<file path="config.mk">
export PLATFORM = ihp-sg13g2
export DESIGN_NAME = mem_lsu
export DESIGN_NICKNAME = d
export VERILOG_FILES = /design/src/rtl/lsu_pkg.sv /design/src/rtl/lsu_align.sv /design/src/rtl/mem_lsu.sv
export SDC_FILE = /design/constraint.sdc
export NUM_CORES = 1
export LEC_CHECK = 0
export BUFFER_PORTS_ARGS = -buffer_cell sg13g2_buf_2
export CAP_MARGIN = 20
export CORE_AREA = 20 20 129 186
export CTS_BUF_LIST = sg13g2_buf_16
export DETAILED_ROUTE_END_ITERATION = 7
export DIE_AREA = 0 0 149 206
export HOLD_SLACK_MARGIN = 0.08
export PLACE_DENSITY = 0.9
export SYNTH_ARGS = -nofsm -noshare
export SYNTH_HDL_FRONTEND = slang
export SYNTH_SLANG_ARGS = --single-unit
</file>
<file path="constraint.sdc">
create_clock -name clk -period 3.6 [get_ports clk]
set_clock_uncertainty 0.15 [all_clocks]
set_input_delay 0.36 -clock clk [delete_from_list [all_inputs] [get_ports clk]]
set_output_delay 0.36 -clock clk [all_outputs]
set_load 0.05 [all_outputs]
</file>
<file path="src/rtl/lsu_pkg.sv">
// Shared types and constants for the MEM-stage load/store unit.
package lsu_pkg;

  localparam int unsigned XLEN   = 32;
  localparam int unsigned BYTE_W = 8;
  localparam int unsigned HALF_W = 16;

  // Little-endian lane select: byte lane k lives at bits [8k+7:8k].
  localparam int unsigned BYTE_LANE_SHIFT = 3;
  localparam int unsigned HALF_LANE_SHIFT = 4;

  typedef enum logic [2:0] {
    LSU_LB  = 3'd0,
    LSU_LH  = 3'd1,
    LSU_LW  = 3'd2,
    LSU_LBU = 3'd3,
    LSU_LHU = 3'd4,
    LSU_SB  = 3'd5,
    LSU_SH  = 3'd6,
    LSU_SW  = 3'd7
  } lsu_op_t;

  typedef enum logic [0:0] {
    ST_IDLE   = 1'b0,
    ST_RMW_WR = 1'b1
  } lsu_state_t;

  function automatic logic is_load(input lsu_op_t op);
    return op inside {LSU_LB, LSU_LH, LSU_LW, LSU_LBU, LSU_LHU};
  endfunction

endpackage

</file>
<file path="src/rtl/lsu_align.sv">
// Combinational lane logic: load extraction/extension, sub-word store merge,
// and misalignment detection.
module lsu_align
  import lsu_pkg::*;
(
  input  lsu_op_t         op_i,
  input  logic [1:0]      lane_i,
  input  logic [XLEN-1:0] wdata_i,
  input  logic [XLEN-1:0] rdata_i,
  output logic [XLEN-1:0] load_o,
  output logic [XLEN-1:0] merge_o,
  output logic            misalign_o
);

  logic [4:0]        byte_sh;
  logic [4:0]        half_sh;
  logic [BYTE_W-1:0] rbyte;
  logic [HALF_W-1:0] rhalf;
  logic [XLEN-1:0]   lane_mask;
  logic [XLEN-1:0]   lane_data;
  logic              unused_wdata_hi;

  assign byte_sh = {lane_i, 3'b000};
  assign half_sh = {lane_i[1], 4'b0000};
  assign rbyte   = rdata_i[byte_sh +: BYTE_W];
  assign rhalf   = rdata_i[half_sh +: HALF_W];

  // Store data above the halfword only matters for SW, which bypasses the merge.
  assign unused_wdata_hi = ^wdata_i[XLEN-1:HALF_W];

  always_comb begin
    load_o = '0;
    unique case (op_i)
      LSU_LB:  load_o = {{(XLEN-BYTE_W){rbyte[BYTE_W-1]}}, rbyte};
      LSU_LBU: load_o = {{(XLEN-BYTE_W){1'b0}}, rbyte};
      LSU_LH:  load_o = {{(XLEN-HALF_W){rhalf[HALF_W-1]}}, rhalf};
      LSU_LHU: load_o = {{(XLEN-HALF_W){1'b0}}, rhalf};
      LSU_LW:  load_o = rdata_i;
      default: load_o = '0;
    endcase
  end

  always_comb begin
    lane_mask = '0;
    lane_data = '0;
    unique case (op_i)
      LSU_SB: begin
        lane_mask = XLEN'({BYTE_W{1'b1}}) << byte_sh;
        lane_data = XLEN'(wdata_i[BYTE_W-1:0]) << byte_sh;
      end
      LSU_SH: begin
        lane_mask = XLEN'({HALF_W{1'b1}}) << half_sh;
        lane_data = XLEN'(wdata_i[HALF_W-1:0]) << half_sh;
      end
      default: begin
        lane_mask = '0;
        lane_data = '0;
      end
    endcase
    merge_o = (rdata_i & ~lane_mask) | lane_data;
  end

  always_comb begin
    misalign_o = 1'b0;
    unique case (op_i)
      LSU_LH, LSU_LHU, LSU_SH: misalign_o = lane_i[0];
      LSU_LW, LSU_SW:          misalign_o = |lane_i;
      default:                 misalign_o = 1'b0;
    endcase
  end

endmodule

</file>
<file path="src/rtl/mem_lsu.sv">
// MEM-stage load/store unit in front of a word-wide data memory; sub-word
// stores use a read-modify-write. Optional feature macro: LSU_BOUNDS_CHECK_EN.
module mem_lsu
  import lsu_pkg::*;
#(
  parameter int unsigned AW = 10
) (
  input  logic            clk,
  input  logic            rst,
  input  logic            req_valid,
  output logic            req_ready,
  input  lsu_op_t         req_op,
  input  logic [XLEN-1:0] req_addr,
  input  logic [XLEN-1:0] req_wdata,
  output logic            resp_valid,
  output logic [XLEN-1:0] resp_rdata,
  output logic            resp_fault,
  output logic [AW-1:0]   mem_R_addr,
  output logic [AW-1:0]   mem_W_addr,
  output logic            mem_readMem,
  output logic            mem_writeMem,
  output logic [XLEN-1:0] mem_W_data,
  input  logic [XLEN-1:0] mem_R_data
);

  lsu_state_t      state_q, state_d;
  logic            resp_valid_q, resp_valid_d;
  logic            resp_fault_q, resp_fault_d;
  logic [XLEN-1:0] resp_rdata_q, resp_rdata_d;
  logic [XLEN-1:0] merge_q, merge_d;
  logic [AW-1:0]   waddr_q, waddr_d;
  logic [AW-1:0]   raddr_q, raddr_d;

  logic            accept;
  logic            misalign;
  logic            out_of_bounds;
  logic            fault;
  logic [AW-1:0]   word_addr;
  logic [XLEN-1:0] load_val;
  logic [XLEN-1:0] merged;
  logic            rd_en, wr_en;
  logic [AW-1:0]   r_addr, w_addr;
  logic [XLEN-1:0] w_data;

  lsu_align u_align (
    .op_i       (req_op),
    .lane_i     (req_addr[1:0]),
    .wdata_i    (req_wdata),
    .rdata_i    (mem_R_data),
    .load_o     (load_val),
    .merge_o    (merged),
    .misalign_o (misalign)
  );

`ifdef LSU_BOUNDS_CHECK_EN
  assign out_of_bounds = |req_addr[XLEN-1:AW+2];
`else
  // Upper address bits are dropped so accesses wrap within the memory.
  logic unused_addr_hi;
  assign unused_addr_hi = ^req_addr[XLEN-1:AW+2];
  assign out_of_bounds  = 1'b0;
`endif

  assign word_addr = req_addr[AW+1:2];
  assign fault     = misalign | out_of_bounds;
  assign req_ready = (state_q == ST_IDLE) && rst;
  assign accept    = req_valid && req_ready;

  always_comb begin
    state_d      = state_q;
    resp_valid_d = 1'b0;
    resp_fault_d = 1'b0;
    resp_rdata_d = '0;
    merge_d      = merge_q;
    waddr_d      = waddr_q;
    raddr_d      = raddr_q;
    rd_en        = 1'b0;
    wr_en        = 1'b0;
    r_addr       = raddr_q;
    w_addr       = waddr_q;
    w_data       = merge_q;
    unique case (state_q)
      ST_IDLE: begin
        if (accept) begin
          resp_valid_d = 1'b1;
          if (fault) begin
            resp_fault_d = 1'b1;
          end else if (is_load(req_op)) begin
            rd_en        = 1'b1;
            r_addr       = word_addr;
            raddr_d      = word_addr;
            resp_rdata_d = load_val;
          end else if (req_op == LSU_SW) begin
            wr_en  = 1'b1;
            w_addr = word_addr;
            w_data = req_wdata;
          end else begin
            // Sub-word store: read now, write the merged word next cycle.
            rd_en        = 1'b1;
            r_addr       = word_addr;
            raddr_d      = word_addr;
            merge_d      = merged;
            waddr_d      = word_addr;
            resp_valid_d = 1'b0;
            state_d      = ST_RMW_WR;
          end
        end
      end
      ST_RMW_WR: begin
        wr_en        = 1'b1;
        resp_valid_d = 1'b1;
        state_d      = ST_IDLE;
      end
      default: state_d = ST_IDLE;
    endcase
  end

  always_ff @(posedge clk or negedge rst) begin
    if (!rst) begin
      state_q      <= ST_IDLE;
      resp_valid_q <= 1'b0;
      resp_fault_q <= 1'b0;
      resp_rdata_q <= '0;
      merge_q      <= '0;
      waddr_q      <= '0;
      raddr_q      <= '0;
    end else begin
      state_q      <= state_d;
      resp_valid_q <= resp_valid_d;
      resp_fault_q <= resp_fault_d;
      resp_rdata_q <= resp_rdata_d;
      merge_q      <= merge_d;
      waddr_q      <= waddr_d;
      raddr_q      <= raddr_d;
    end
  end

  assign resp_valid   = resp_valid_q;
  assign resp_fault   = resp_fault_q;
  assign resp_rdata   = resp_rdata_q;
  assign mem_readMem  = rd_en && rst;
  assign mem_writeMem = wr_en && rst;
  assign mem_R_addr   = r_addr;
  assign mem_W_addr   = w_addr;
  assign mem_W_data   = w_data;

endmodule

</file>
# == After elaboration in Yosys (flattened, before gate mapping) ==
# Index checks and enable logic that the tools add are counted.
# word_totals
regBits,87
in_bits,102
output_inout_bits,89
elab_cells,81
# op_classes
eq_ne,7
n_shift,6
n_mux,44
bitwise,7
n_reduce_logical,10
# ops
cell,count
32-bit two-way mux,9
32-bit one-hot mux with 5 select lines,1
32-bit one-hot mux with 2 select lines,2
10-bit two-way mux,10
32-bit bitwise AND,1
32-bit NOT,1
32-bit OR,1
32-bit by 6-bit indexed part select with 16-bit output,1
32-bit by 6-bit indexed part select with 8-bit output,1
16-bit by 5-bit left shift with 32-bit output,1
16-bit by 5-bit left shift with 32-bit output (first input constant),1
8-bit by 5-bit left shift with 32-bit output,1
8-bit by 5-bit left shift with 32-bit output (first input constant),1
1-bit two-way mux,18
3-bit equality test (second input constant),4
1-bit one-hot mux with 2 select lines,4
3-bit by 2-bit equality test with 1-bit output (second input constant),2
5-bit AND reduction,1
5-bit nonzero test,1
1-bit logical AND,4
1-bit NOT,4
2-bit OR reduction,2
3-bit by 1-bit equality test with 1-bit output (second input constant),1
3-bit logical NOT,1
3-bit OR reduction,1

# == Longest topological paths before layout ==
# Gate-level depths: netlist of run 1.
# depth
word_depth,7
mapped_depth,8
depth_no_buf,5

# == Cells and area by module ==
# Synthesis of run 1 repeated with hierarchy kept, for this count alone.
# unflattened
hier_cells,458
hier_area_um2,9043.8
# by_module_without_submodules
module,n_inst,cells_each,area_each_um2,seq_area_each_um2
mem_lsu,1,247,6824.0,4262.0
lsu_align,1,211,2219.9,0.0

# == Least setup slack after synthesis of run 1 ==
# OpenSTA, ideal clock, no wires.
# synth_path
kind,input -> output
startpoint,input rst
endpoint,output mem_R_addr[0]
t_arrival_ns,1.670
t_required_ns,3.090
setup_slack_ns,1.420
cell_stages,5
n_path_buf,1
path_cell_list,nor2b_1 > nand2_1 > nor2_1 > buf_2 > mux2_1
# synth_between
elab_chain_cells,4
# synth_lines
element,line,source
from (decl),mem_lsu.sv:9,"input logic rst,"
1-bit logical AND,mem_lsu.sv:66,assign req_ready = (state_q == ST_IDLE) && rst;
1-bit logical AND,mem_lsu.sv:67,assign accept = req_valid && req_ready;
10-bit two-way mux,mem_lsu.sv:84,if (accept) begin
10-bit two-way mux,-,
to (decl),mem_lsu.sv:18,"output logic [AW-1:0] mem_R_addr,"
# Every way passes these cells.

# == Final worst setup path of run 1 ==
# layout_path
startpoint,input req_op[2]
endpoint,output mem_W_addr[1]
# layout_between
elab_chain_cells,6
elab_cells_between_ends,16
cone_classes,eq/ne (6); mux (6); reduce/logical (4)
# layout_lines
element,line,source
from (decl),mem_lsu.sv:12,"input lsu_op_t req_op,"
"3-bit by 1-bit equality test with 1-bit output, or another cell as far along","lsu_pkg.sv:29, lsu_align.sv:65",
"3-bit OR reduction, or another cell as far along",lsu_align.sv:65,unique case (op_i)
1-bit one-hot mux with 2 select lines / 10-bit two-way mux (equally long branches),"lsu_align.sv:65, mem_lsu.sv:88",
10-bit two-way mux (*),mem_lsu.sv:86,if (fault) begin
10-bit two-way mux (*),mem_lsu.sv:84,
10-bit two-way mux (*),mem_lsu.sv:82,unique case (state_q)
to (decl),mem_lsu.sv:19,"output logic [AW-1:0] mem_W_addr,"
# Every way passes the cells marked *; elsewhere a longest branch is shown, timed or not.

==> qor.yml, run 1 <==
logic_synthesis:
  synth_top_cell_by_area: "sg13g2_dfrbpq_1"
  syn_nets: 573
  yosysUniqueCellTypes: 34
  ys_seq_elements: 87
  netlist_area_um2: 8720
  post_synth.cell_area_avg_um2: 18.5
  synthDominantCellAreaShare: 0.489
  synth_common_cells: "87 x sg13g2_dfrbpq_1, 72 x sg13g2_mux2_1, 49 x sg13g2_a21oi_1"
  yosysWarnings: 1
  synth-main-ff-cell: "sg13g2_dfrbpq_1"
  ys_top_cells_by_area: "sg13g2_dfrbpq_1 49%, sg13g2_mux2_1 15%, sg13g2_a21oi_1 5.1%"
  yosysSeqAreaShare: 0.489
  synthCells: 471
  cell_with_the_most_instances_after_synthesis: "sg13g2_dfrbpq_1"
setup_path:
  crit_path_max_fanout: 8
  r2r_setup_slack_ps: 1820
  reg2reg_depth: 8
  critPathCaptureType: "output pin"
  worstPathRequired_ps: 3090
  timing.critical_path.arrival_ps: 2120
  timing.critical_path.from_type: "input port"
  critPathKind: "in2out"
power:
  pwr-share-seq: 0.474
  share_clk_of_total_power: 0.303
  power-per-cell-area_nw_per_um2: 301
  power.switching_mw: 0.835
  p_sw_frac: 0.255
  comb_power_share: 0.222
  highest_ir_drop_seen_on_vdd_mv: 3.63
  p_int_mw: 2.44
  leakage_nw: 508
clocking:
  clock_sinks: 87
  htree_levels: 4
  postCtsHoldBufs: 0
  post_cts.resized_instances: 0
  clock-root-buffer: "sg13g2_buf_16"
  worst_skew_pair.late_latency_ps: 210
  clkSlewWorstSetupHoldPaths_ps: 20
  tritoncts: "done"
  ctsLongestPathBuffers: 2
  cts_setup_buffers: 0
  tritoncts.num_buffers: 17
die:
  placeableCoreArea_um2: 17600
  ioPinCount: 191
  die_h_um: 206
  std_cell_rows: 43
  starting_density_of_the_core: 0.494
  well_tap_count: 0
  dieArea_um2: 30700
  die-width_um: 149
hold_path:
  whs_path_depth: 2
  hold_class: "reg2reg"
drt:
  avgViaCountPerCell: 6.74
  route.detailed.wl_per_inst_um: 33.6
  drtIter0Drc: 341
  route.detailed.drc: 0
  drt_pass1_iterations: 4
  drt_wl_total_um: 22900
  route.vias.total: 4580
  ant_nets: 0
global_routing:
  vias_in_the_first_global_route: 4357
  grt_use_total: 0.100
  grt_start_max_net_pins: 17
  grt_pass1_wl_um: 33000
  gr-usage-metal3: 0.138
  grt_ovf: 0
  globalRoutemetal2Util: 0.270
  globalRoute.busiestLayer: "Metal2"
  grt_antenna_before_repair: 0
  grt.metal4_usage: 0.00976
timing:
  final_hold_viol_count: 0
  rsz0062_at_grt: "no"
  setup-tns-final_ps: 0
  maxSlewViolCount: 0
  max_fanout_violation_count: 1
  tightest_slew_ps: 530
  max_freq_mhz: 381
  final_min_period_over_clock_period: 0.729
  post-route-min-period_ps: 2630
  setup_violation_total_in_the_final_timing_report: 0
  max-slew-margin-rel: 0.789
final_layout:
  final-instance-count-excl-fill: 680
  area.sequential_um2: 4260
  final.fill_count: 866
  num-nets-final: 775
  multi_input_area_um2: 3810
  antenna-diode-count: 0
  area_growth_syn_to_layout_pct: 24.9
  layout_cell_share_with_drive_strength_beyond_1: 0.309
status:
  failed_checks: "max-fanout violations"
  status: "finished with violations"
placement:
  routability_congestion_estimate: 0.586
  placedCellCount: 654
  post-dp-hpwl_um: 19100
  port-buffer-count: 170
flow_run:
  cap_violations: 0
sequential cells by signal, indices dropped and copies added (netlist names):
signal	cells
merge_q	32
waddr_q	10
state_q	1
resp_rdata	32
resp_valid	1
raddr_q	10
resp_fault	1
layout make-up:
cell class	instances	share of cell area
clock buffers	17	0.0708
flip-flops and latches	87	0.391
inverters	7	0.00383
repair buffers	227	0.180
multi-input cells	333	0.350
clock inverters	9	0.00450
placed cells by master, fill, tap and decap left out, drive strengths merged:
cell type  Yosys  routed
a21o           2       2
a21oi         59      59
a221oi        10      10
a22oi         40      40
and2          22      22
and4           1       1
buf           43     244
dfrbpq        87      87
inv            7      16
mux2          73      73
mux4           1       1
nand2         44      44
nand2b         2       2
nand3          2       2
nand4          1       1
nor2          47      47
nor2b          7       7
nor3           1       1
nor4           3       3
o21ai         14      14
or2            2       2
xor2           2       2
power by group through the flow:
stage          Combinational, mW  Sequential [mW]  Clock, mW
2_1_floorplan              0.488             1.56          0
3_3_place_gp               0.707             1.56          0
3_5_place_dp               0.724             1.56          0
4_1_cts                    0.730             1.56       1.00
5_1_grt                    0.770             1.56       1.04
6_report                   0.729             1.56      0.994
logic make-up (layout without fill, tap and decap cells):
logic type             count (synthesis)  count (layout)  share of synthesized area
XOR/XNOR                               2               2                    0.00333
buffers and inverters                 51             260                     0.0743
flip-flops                            87              87                      0.489
multiplexers                          74              74                      0.157
AND/OR/NAND/NOR                      132             132                      0.125
AO/OA/AOI/OAI                        125             125                      0.152
worst max-delay path, stage by stage:
cell and delay [ps]:
sg13g2_buf_2 110, sg13g2_inv_2 80, sg13g2_nor2_1 230, sg13g2_nand3_1 130, sg13g2_nor2_1 430, sg13g2_buf_2 270, sg13g2_buf_2 170, sg13g2_mux2_1 190
sg13g2_buf_2 150
per-layer routing:
layer | routed length [µm] | vias to the layer above | part of all wire
Metal5 | 43 | - | 0.0019
Metal4 | 2080 | 4 | 0.091
Metal3 | 9170 | 297 | 0.40
Metal2 | 11600 | 2117 | 0.51
Metal1 | - | 2162 | -
through the flow:
stage                     power [mW]  cell area, µm²  hold WS, ps  worst slack, ps   util
after floorplan                 2.05            8720          122             1420      -
after detailed placement        2.29           10100          148              999  0.571
after global routing            3.37           10900          169              857  0.618
final                           3.28           10900          158              974  0.618
after global placement          2.26           10100          143             1060  0.571
after CTS                       3.29           10900          157              983  0.618
path summary, 6_finish.rpt:
| kind | from | end |
|---|---|---|
| max | req_op[2] | mem_W_addr[1] |
| min | merge_q[13] | merge_q[13] |
| max reg2reg | state_q | merge_q[17] |
| min reg2reg | merge_q[13] | merge_q[13] |
| max in group asynchronous | rst | raddr_q[9] |
| min in group asynchronous | rst | merge_q[12] |
(Power assumes the default switching activity.)
==> run 2, diff against run 1 <==
Clock period 3.6 ns to 2.7 ns, I/O delays scaled along.
==> qor.yml, run 2 (synthesis results as in run 1) <==
clocking:
  clock_sinks: 87
  cts_setup_buffers: 0
  htree_levels: 4
  worst_skew_pair.late_latency_ps: 210
  clock-root-buffer: "sg13g2_buf_16"
  tritoncts.num_buffers: 17
  postCtsHoldBufs: 0
  post_cts.resized_instances: 0
  ctsLongestPathBuffers: 2
  clkSlewWorstSetupHoldPaths_ps: 20
  tritoncts: "done"
global_routing:
  grt_pass1_wl_um: 33200
  grt_antenna_before_repair: 0
  grt_ovf: 0
  grt_use_total: 0.100
  grt_start_max_net_pins: 17
  vias_in_the_first_global_route: 4402
power:
  power.switching_mw: 1.11
  p_int_mw: 3.26
  leakage_nw: 506
  share_clk_of_total_power: 0.302
  p_sw_frac: 0.254
  comb_power_share: 0.223
  highest_ir_drop_seen_on_vdd_mv: 4.07
  pwr-share-seq: 0.475
  power-per-cell-area_nw_per_um2: 400
die:
  placeableCoreArea_um2: 17600
  starting_density_of_the_core: 0.494
  die_h_um: 206
  die-width_um: 149
  ioPinCount: 191
  well_tap_count: 0
  dieArea_um2: 30700
  std_cell_rows: 43
setup_path:
  timing.critical_path.from_type: "input port"
  crit_path_frequent_cell: "sg13g2_mux2_1"
  crit_path_max_fanout: 8
  critPathKind: "in2out"
  category_of_cells_accounting_for_the_largest_share_of_critical_path_delay: "buffers and inverters"
  cp.buffers_inverters: 4
  reg2reg_from: "state_q"
  crit_slowest_cell: "sg13g2_buf_1"
  critPathCaptureType: "output pin"
  worstPathRequired_ps: 2280
  timing.critical_path.slowest_cell_delay_ps: 300
  reg2reg_depth: 7
  timing.critical_path.cells: "buf_2 > buf_1 > nor2b_1 > mux2_1 > mux2_1 > nor2_1 > buf_1 > mux2_1 > buf_2"
  r2r_setup_slack_ps: 1020
  timing.critical_path.arrival_ps: 1830
  worstReg2RegEnd: "merge_q[3]"
final_layout:
  num-nets-final: 778
  final-instance-count-excl-fill: 683
  antenna-diode-count: 0
  layout_cell_share_with_drive_strength_beyond_1: 0.306
  area_growth_syn_to_layout_pct: 25.2
  final_cell_mix: "171 x sg13g2_buf_2, 87 x sg13g2_dfrbpq_1, 72 x sg13g2_mux2_1, 59 x sg13g2_buf_1, 49 x sg13g2_a21oi_1"
  final_util: 0.619
  layout.cells.most_common: "sg13g2_buf_2"
timing:
  final_hold_viol_count: 0
  tightest_slew_ps: 385
  max_freq_mhz: 445
  maxSlewViolCount: 0
  setup_violation_total_in_the_final_timing_report: 0
  max_fanout_violation_count: 1
  post-route-min-period_ps: 2250
  setup-tns-final_ps: 0
  rsz0062_at_grt: "no"
  final_min_period_over_clock_period: 0.833
  max-slew-margin-rel: 0.846
  hold-worst-slack_ps: 114
status:
  failed_checks: "max-fanout violations"
  status: "finished with violations"
placement:
  port-buffer-count: 170
  post-dp-hpwl_um: 18900
  placedCellCount: 657
  routability_congestion_estimate: 0.575
drt:
  drt_pass1_iterations: 4
  ant_nets: 0
  wl_metal2_um: 11900
  routed-wl-metal3_um: 9370
  route.vias.total: 4573
  metal4WireLength_um: 1670
  drt_wl_total_um: 23000
  avgViaCountPerCell: 6.70
  route.detailed.wl_per_inst_um: 33.6
  route.detailed.drc: 0
  drtIter0Drc: 365
hold_path:
  hold_class: "in2reg"
  hold_end: "resp_rdata[17]"
  hp-start: "mem_R_data[17]"
  whs_path_depth: 3
flow_run:
  cap_violations: 0
## run 2: cell count changes in the layout (fill, tap and decap cells not counted), sizes merged
cell,before,now
buf,244,247
## run 2: worst max path at each step
stage | endpoint | start | depth (start not counted) | slack (ps)
2_1_floorplan | mem_R_addr[0] | rst | 5 | 700
3_3_place_gp | mem_R_addr[2] | req_op[2] | 9 | 560
3_5_place_dp | mem_R_addr[3] | req_op[2] | 9 | 470
4_1_cts | mem_R_addr[2] | req_op[2] | 9 | 460
5_1_grt | mem_R_addr[2] | req_op[2] | 9 | 370
6_report | mem_R_addr[2] | req_op[2] | 9 | 450
## run 2: stage by stage
stage               worst slack, ps  area, µm²  total power [mW]
finish                          451      10900              4.37
global route                    367      10900              4.48
global placement                557      10100              3.02
floorplan                       700       8720              2.73
CTS                             455      10900              4.38
detailed placement              475      10100              3.05
## run 2: layout make-up
cell class | count | area, µm²
fill | 872 | 6720
sequential | 87 | 4260
multi-input combinational | 333 | 3810
timing repair buffer | 230 | 1980
clock buffer | 17 | 771
clock inverter | 9 | 49.0
inverter | 7 | 41.7
## run 2: per-layer routing
metal | vias to the layer above | GRT usage | share of wire
Metal3 | 228 | 0.140 | 0.41
Metal2 | 2182 | 0.272 | 0.52
Metal4 | 4 | 0.00466 | 0.073
Metal5 | - | 0 | 0.00052
Metal1 | 2159 | - | -
## run 2: power groups by stage
stage	combinational (mW)	clock (mW)	sequential (mW)
after floorplan	0.650	0	2.08
after global routing	1.03	1.37	2.09
after detailed placement	0.964	0	2.08
after global placement	0.942	0	2.08
after CTS	0.974	1.33	2.07
final	0.974	1.32	2.07
## run 2: worst register-to-register path, delay by kind of cell, from the launching register on
kind / cells / stage delay, ps
and+or+nand+nor: 4 / 730
AOI/OAI and AO/OA: 1 / 70
buffers and inverters: 2 / 430
DFF: 1 / 180
==> run 3, diff against run 2 <==
Clock period 2.7 ns to 2.11 ns, I/O delays scaled along.
==> qor.yml, run 3 (synthesis results as in run 1) <==
status:
  status: "finished with violations"
  failed_checks: "max-fanout violations"
setup_path:
  reg2reg_depth: 7
  timing.critical_path.arrival_ps: 1570
  critPathCaptureType: "output pin"
  timing.critical_path.cells: "nor2b_1 > nand2_1 > nor2_2 > buf_2 > buf_2 > mux2_1 > buf_2"
  timing.critical_path.slowest_cell_delay_ps: 200
  cp.depth: 7
  crit_slowest_cell: "sg13g2_nand2_1"
  crit_path_max_fanout: 8
  worstPathRequired_ps: 1750
  category_of_cells_accounting_for_the_largest_share_of_critical_path_delay: "buffers and inverters"
  cp.buffers_inverters: 3
  critPathKind: "reg2out"
  timing.critical_path.from_type: "register"
  crit_path_frequent_cell: "sg13g2_buf_2"
die:
  starting_density_of_the_core: 0.494
  ioPinCount: 191
  die-width_um: 149
  std_cell_rows: 43
  dieArea_um2: 30700
  placeableCoreArea_um2: 17600
  die_h_um: 206
  well_tap_count: 0
final_layout:
  area_growth_syn_to_layout_pct: 32.2
  final_cell_mix: "174 x sg13g2_buf_2, 87 x sg13g2_dfrbpq_1, 72 x sg13g2_mux2_1, 53 x sg13g2_buf_1, 49 x sg13g2_a21oi_1"
  final-instance-count-excl-fill: 717
  num-nets-final: 812
  layout.cells.most_common: "sg13g2_buf_2"
  layout_cell_share_with_drive_strength_beyond_1: 0.301
  antenna-diode-count: 0
  final.fill_count: 792
hold_path:
  whs_path_depth: 3
  hold_class: "in2reg"
clocking:
  tritoncts: "done"
  clock_sinks: 87
  clkSlewWorstSetupHoldPaths_ps: 30
  cts_setup_buffers: 0
  worst_skew_pair.late_latency_ps: 210
  clock-root-buffer: "sg13g2_buf_16"
  tritoncts.num_buffers: 17
  ctsLongestPathBuffers: 2
  htree_levels: 4
timing:
  maxSlewViolCount: 0
  max_fanout_violation_count: 1
  rsz0062_at_grt: "no"
  max_freq_mhz: 517
  setup-tns-final_ps: 0
  fin_ws_ps: 177
  final_min_period_over_clock_period: 0.916
  post-route-min-period_ps: 1930
  tightest_slew_ps: 382
  setup_violation_total_in_the_final_timing_report: 0
  final_hold_viol_count: 0
  max-slew-margin-rel: 0.848
flow_run:
  cap_violations: 0
placement:
  port-buffer-count: 170
  placedCellCount: 657
  routability_congestion_estimate: 0.583
  dpl_ws_ps: 122
  post-dp-hpwl_um: 19400
power:
  p_int_mw: 4.20
  comb_power_share: 0.231
  power-per-cell-area_nw_per_um2: 492
  highest_ir_drop_seen_on_vdd_mv: 5.54
  pwr-share-seq: 0.469
  power.switching_mw: 1.46
  leakage_nw: 488
  share_clk_of_total_power: 0.300
  p_sw_frac: 0.258
drt:
  route.detailed.drc: 0
  ant_nets: 0
  drt_wl_total_um: 25000
  avgViaCountPerCell: 6.67
  route.vias.total: 4782
  drtIter0Drc: 325
  route.detailed.wl_per_inst_um: 34.9
  drt_pass1_iterations: 4
global_routing:
  vias_in_the_first_global_route: 4628
  grt_use_total: 0.109
  grt_start_max_net_pins: 17
  grt_antenna_before_repair: 0
  grt_pass1_wl_um: 36000
  grt_ovf: 0
run 3: cell types whose count changed in the layout (fill, tap and decap cells not counted), sizes merged:
cell,delta
dlygate4sd3,+34
run 3: stage by stage:
step / util / hold slack, ps / instance area [µm²] / power (mW)
after CTS: 0.653 / 98.5 / 11500 / 5.66
after global placement: 0.575 / 144 / 10100 / 3.87
final: 0.654 / 114 / 11500 / 5.67
after detailed placement: 0.575 / 148 / 10100 / 3.91
after global routing: 0.654 / 104 / 11500 / 5.82
after floorplan: - / 122 / 8720 / 3.50
run 3: final cells by class:
type	count	area, µm²	share of cell area
Sequential cell	87	4260	0.370
Multi-Input combinational cell	333	3810	0.331
Timing Repair Buffer	264	2590	0.225
Clock buffer	17	771	0.0669
Clock inverter	9	49.0	0.00425
Inverter	7	41.7	0.00362
run 3: worst min-delay path: stages:
cell and delay [ps]:
sg13g2_buf_2 80, sg13g2_a22oi_1 80, sg13g2_a21oi_1 80
run 3: per-layer routing:
metal | vias to the layer above | track usage | wire length, µm
Metal5 | - | 0 | 7
Metal4 | 2 | 0.0212 | 2690
Metal3 | 319 | 0.143 | 9590
Metal2 | 2227 | 0.295 | 12700
Metal1 | 2234 | - | -
run 3: power groups by stage:
stage / Sequential (mW) / Clock, mW / Combinational [mW]
after floorplan: 2.66 / 0 / 0.832
final: 2.66 / 1.70 / 1.31
after detailed placement: 2.67 / 0 / 1.25
after CTS: 2.65 / 1.71 / 1.30
after global placement: 2.66 / 0 / 1.21
after global routing: 2.67 / 1.77 / 1.38
run 3: worst paths after layout:
check	startpoint	endpoint	slack, ps
setup reg to reg	state_q	merge_q[17]	470
hold reg to reg	merge_q[30]	merge_q[30]	160
max in group asynchronous	rst	raddr_q[4]	510
hold / removal	mem_R_data[12]	merge_q[12]	110
min in group asynchronous	rst	state_q	250
setup / recovery	state_q	mem_W_addr[5]	180
run 3: repair_timing:
action	in CTS	in global routing
gates resized for setup	0	1
hold buffers	34	0
setup endpoints to repair	0	2
hold endpoints to repair	44	0
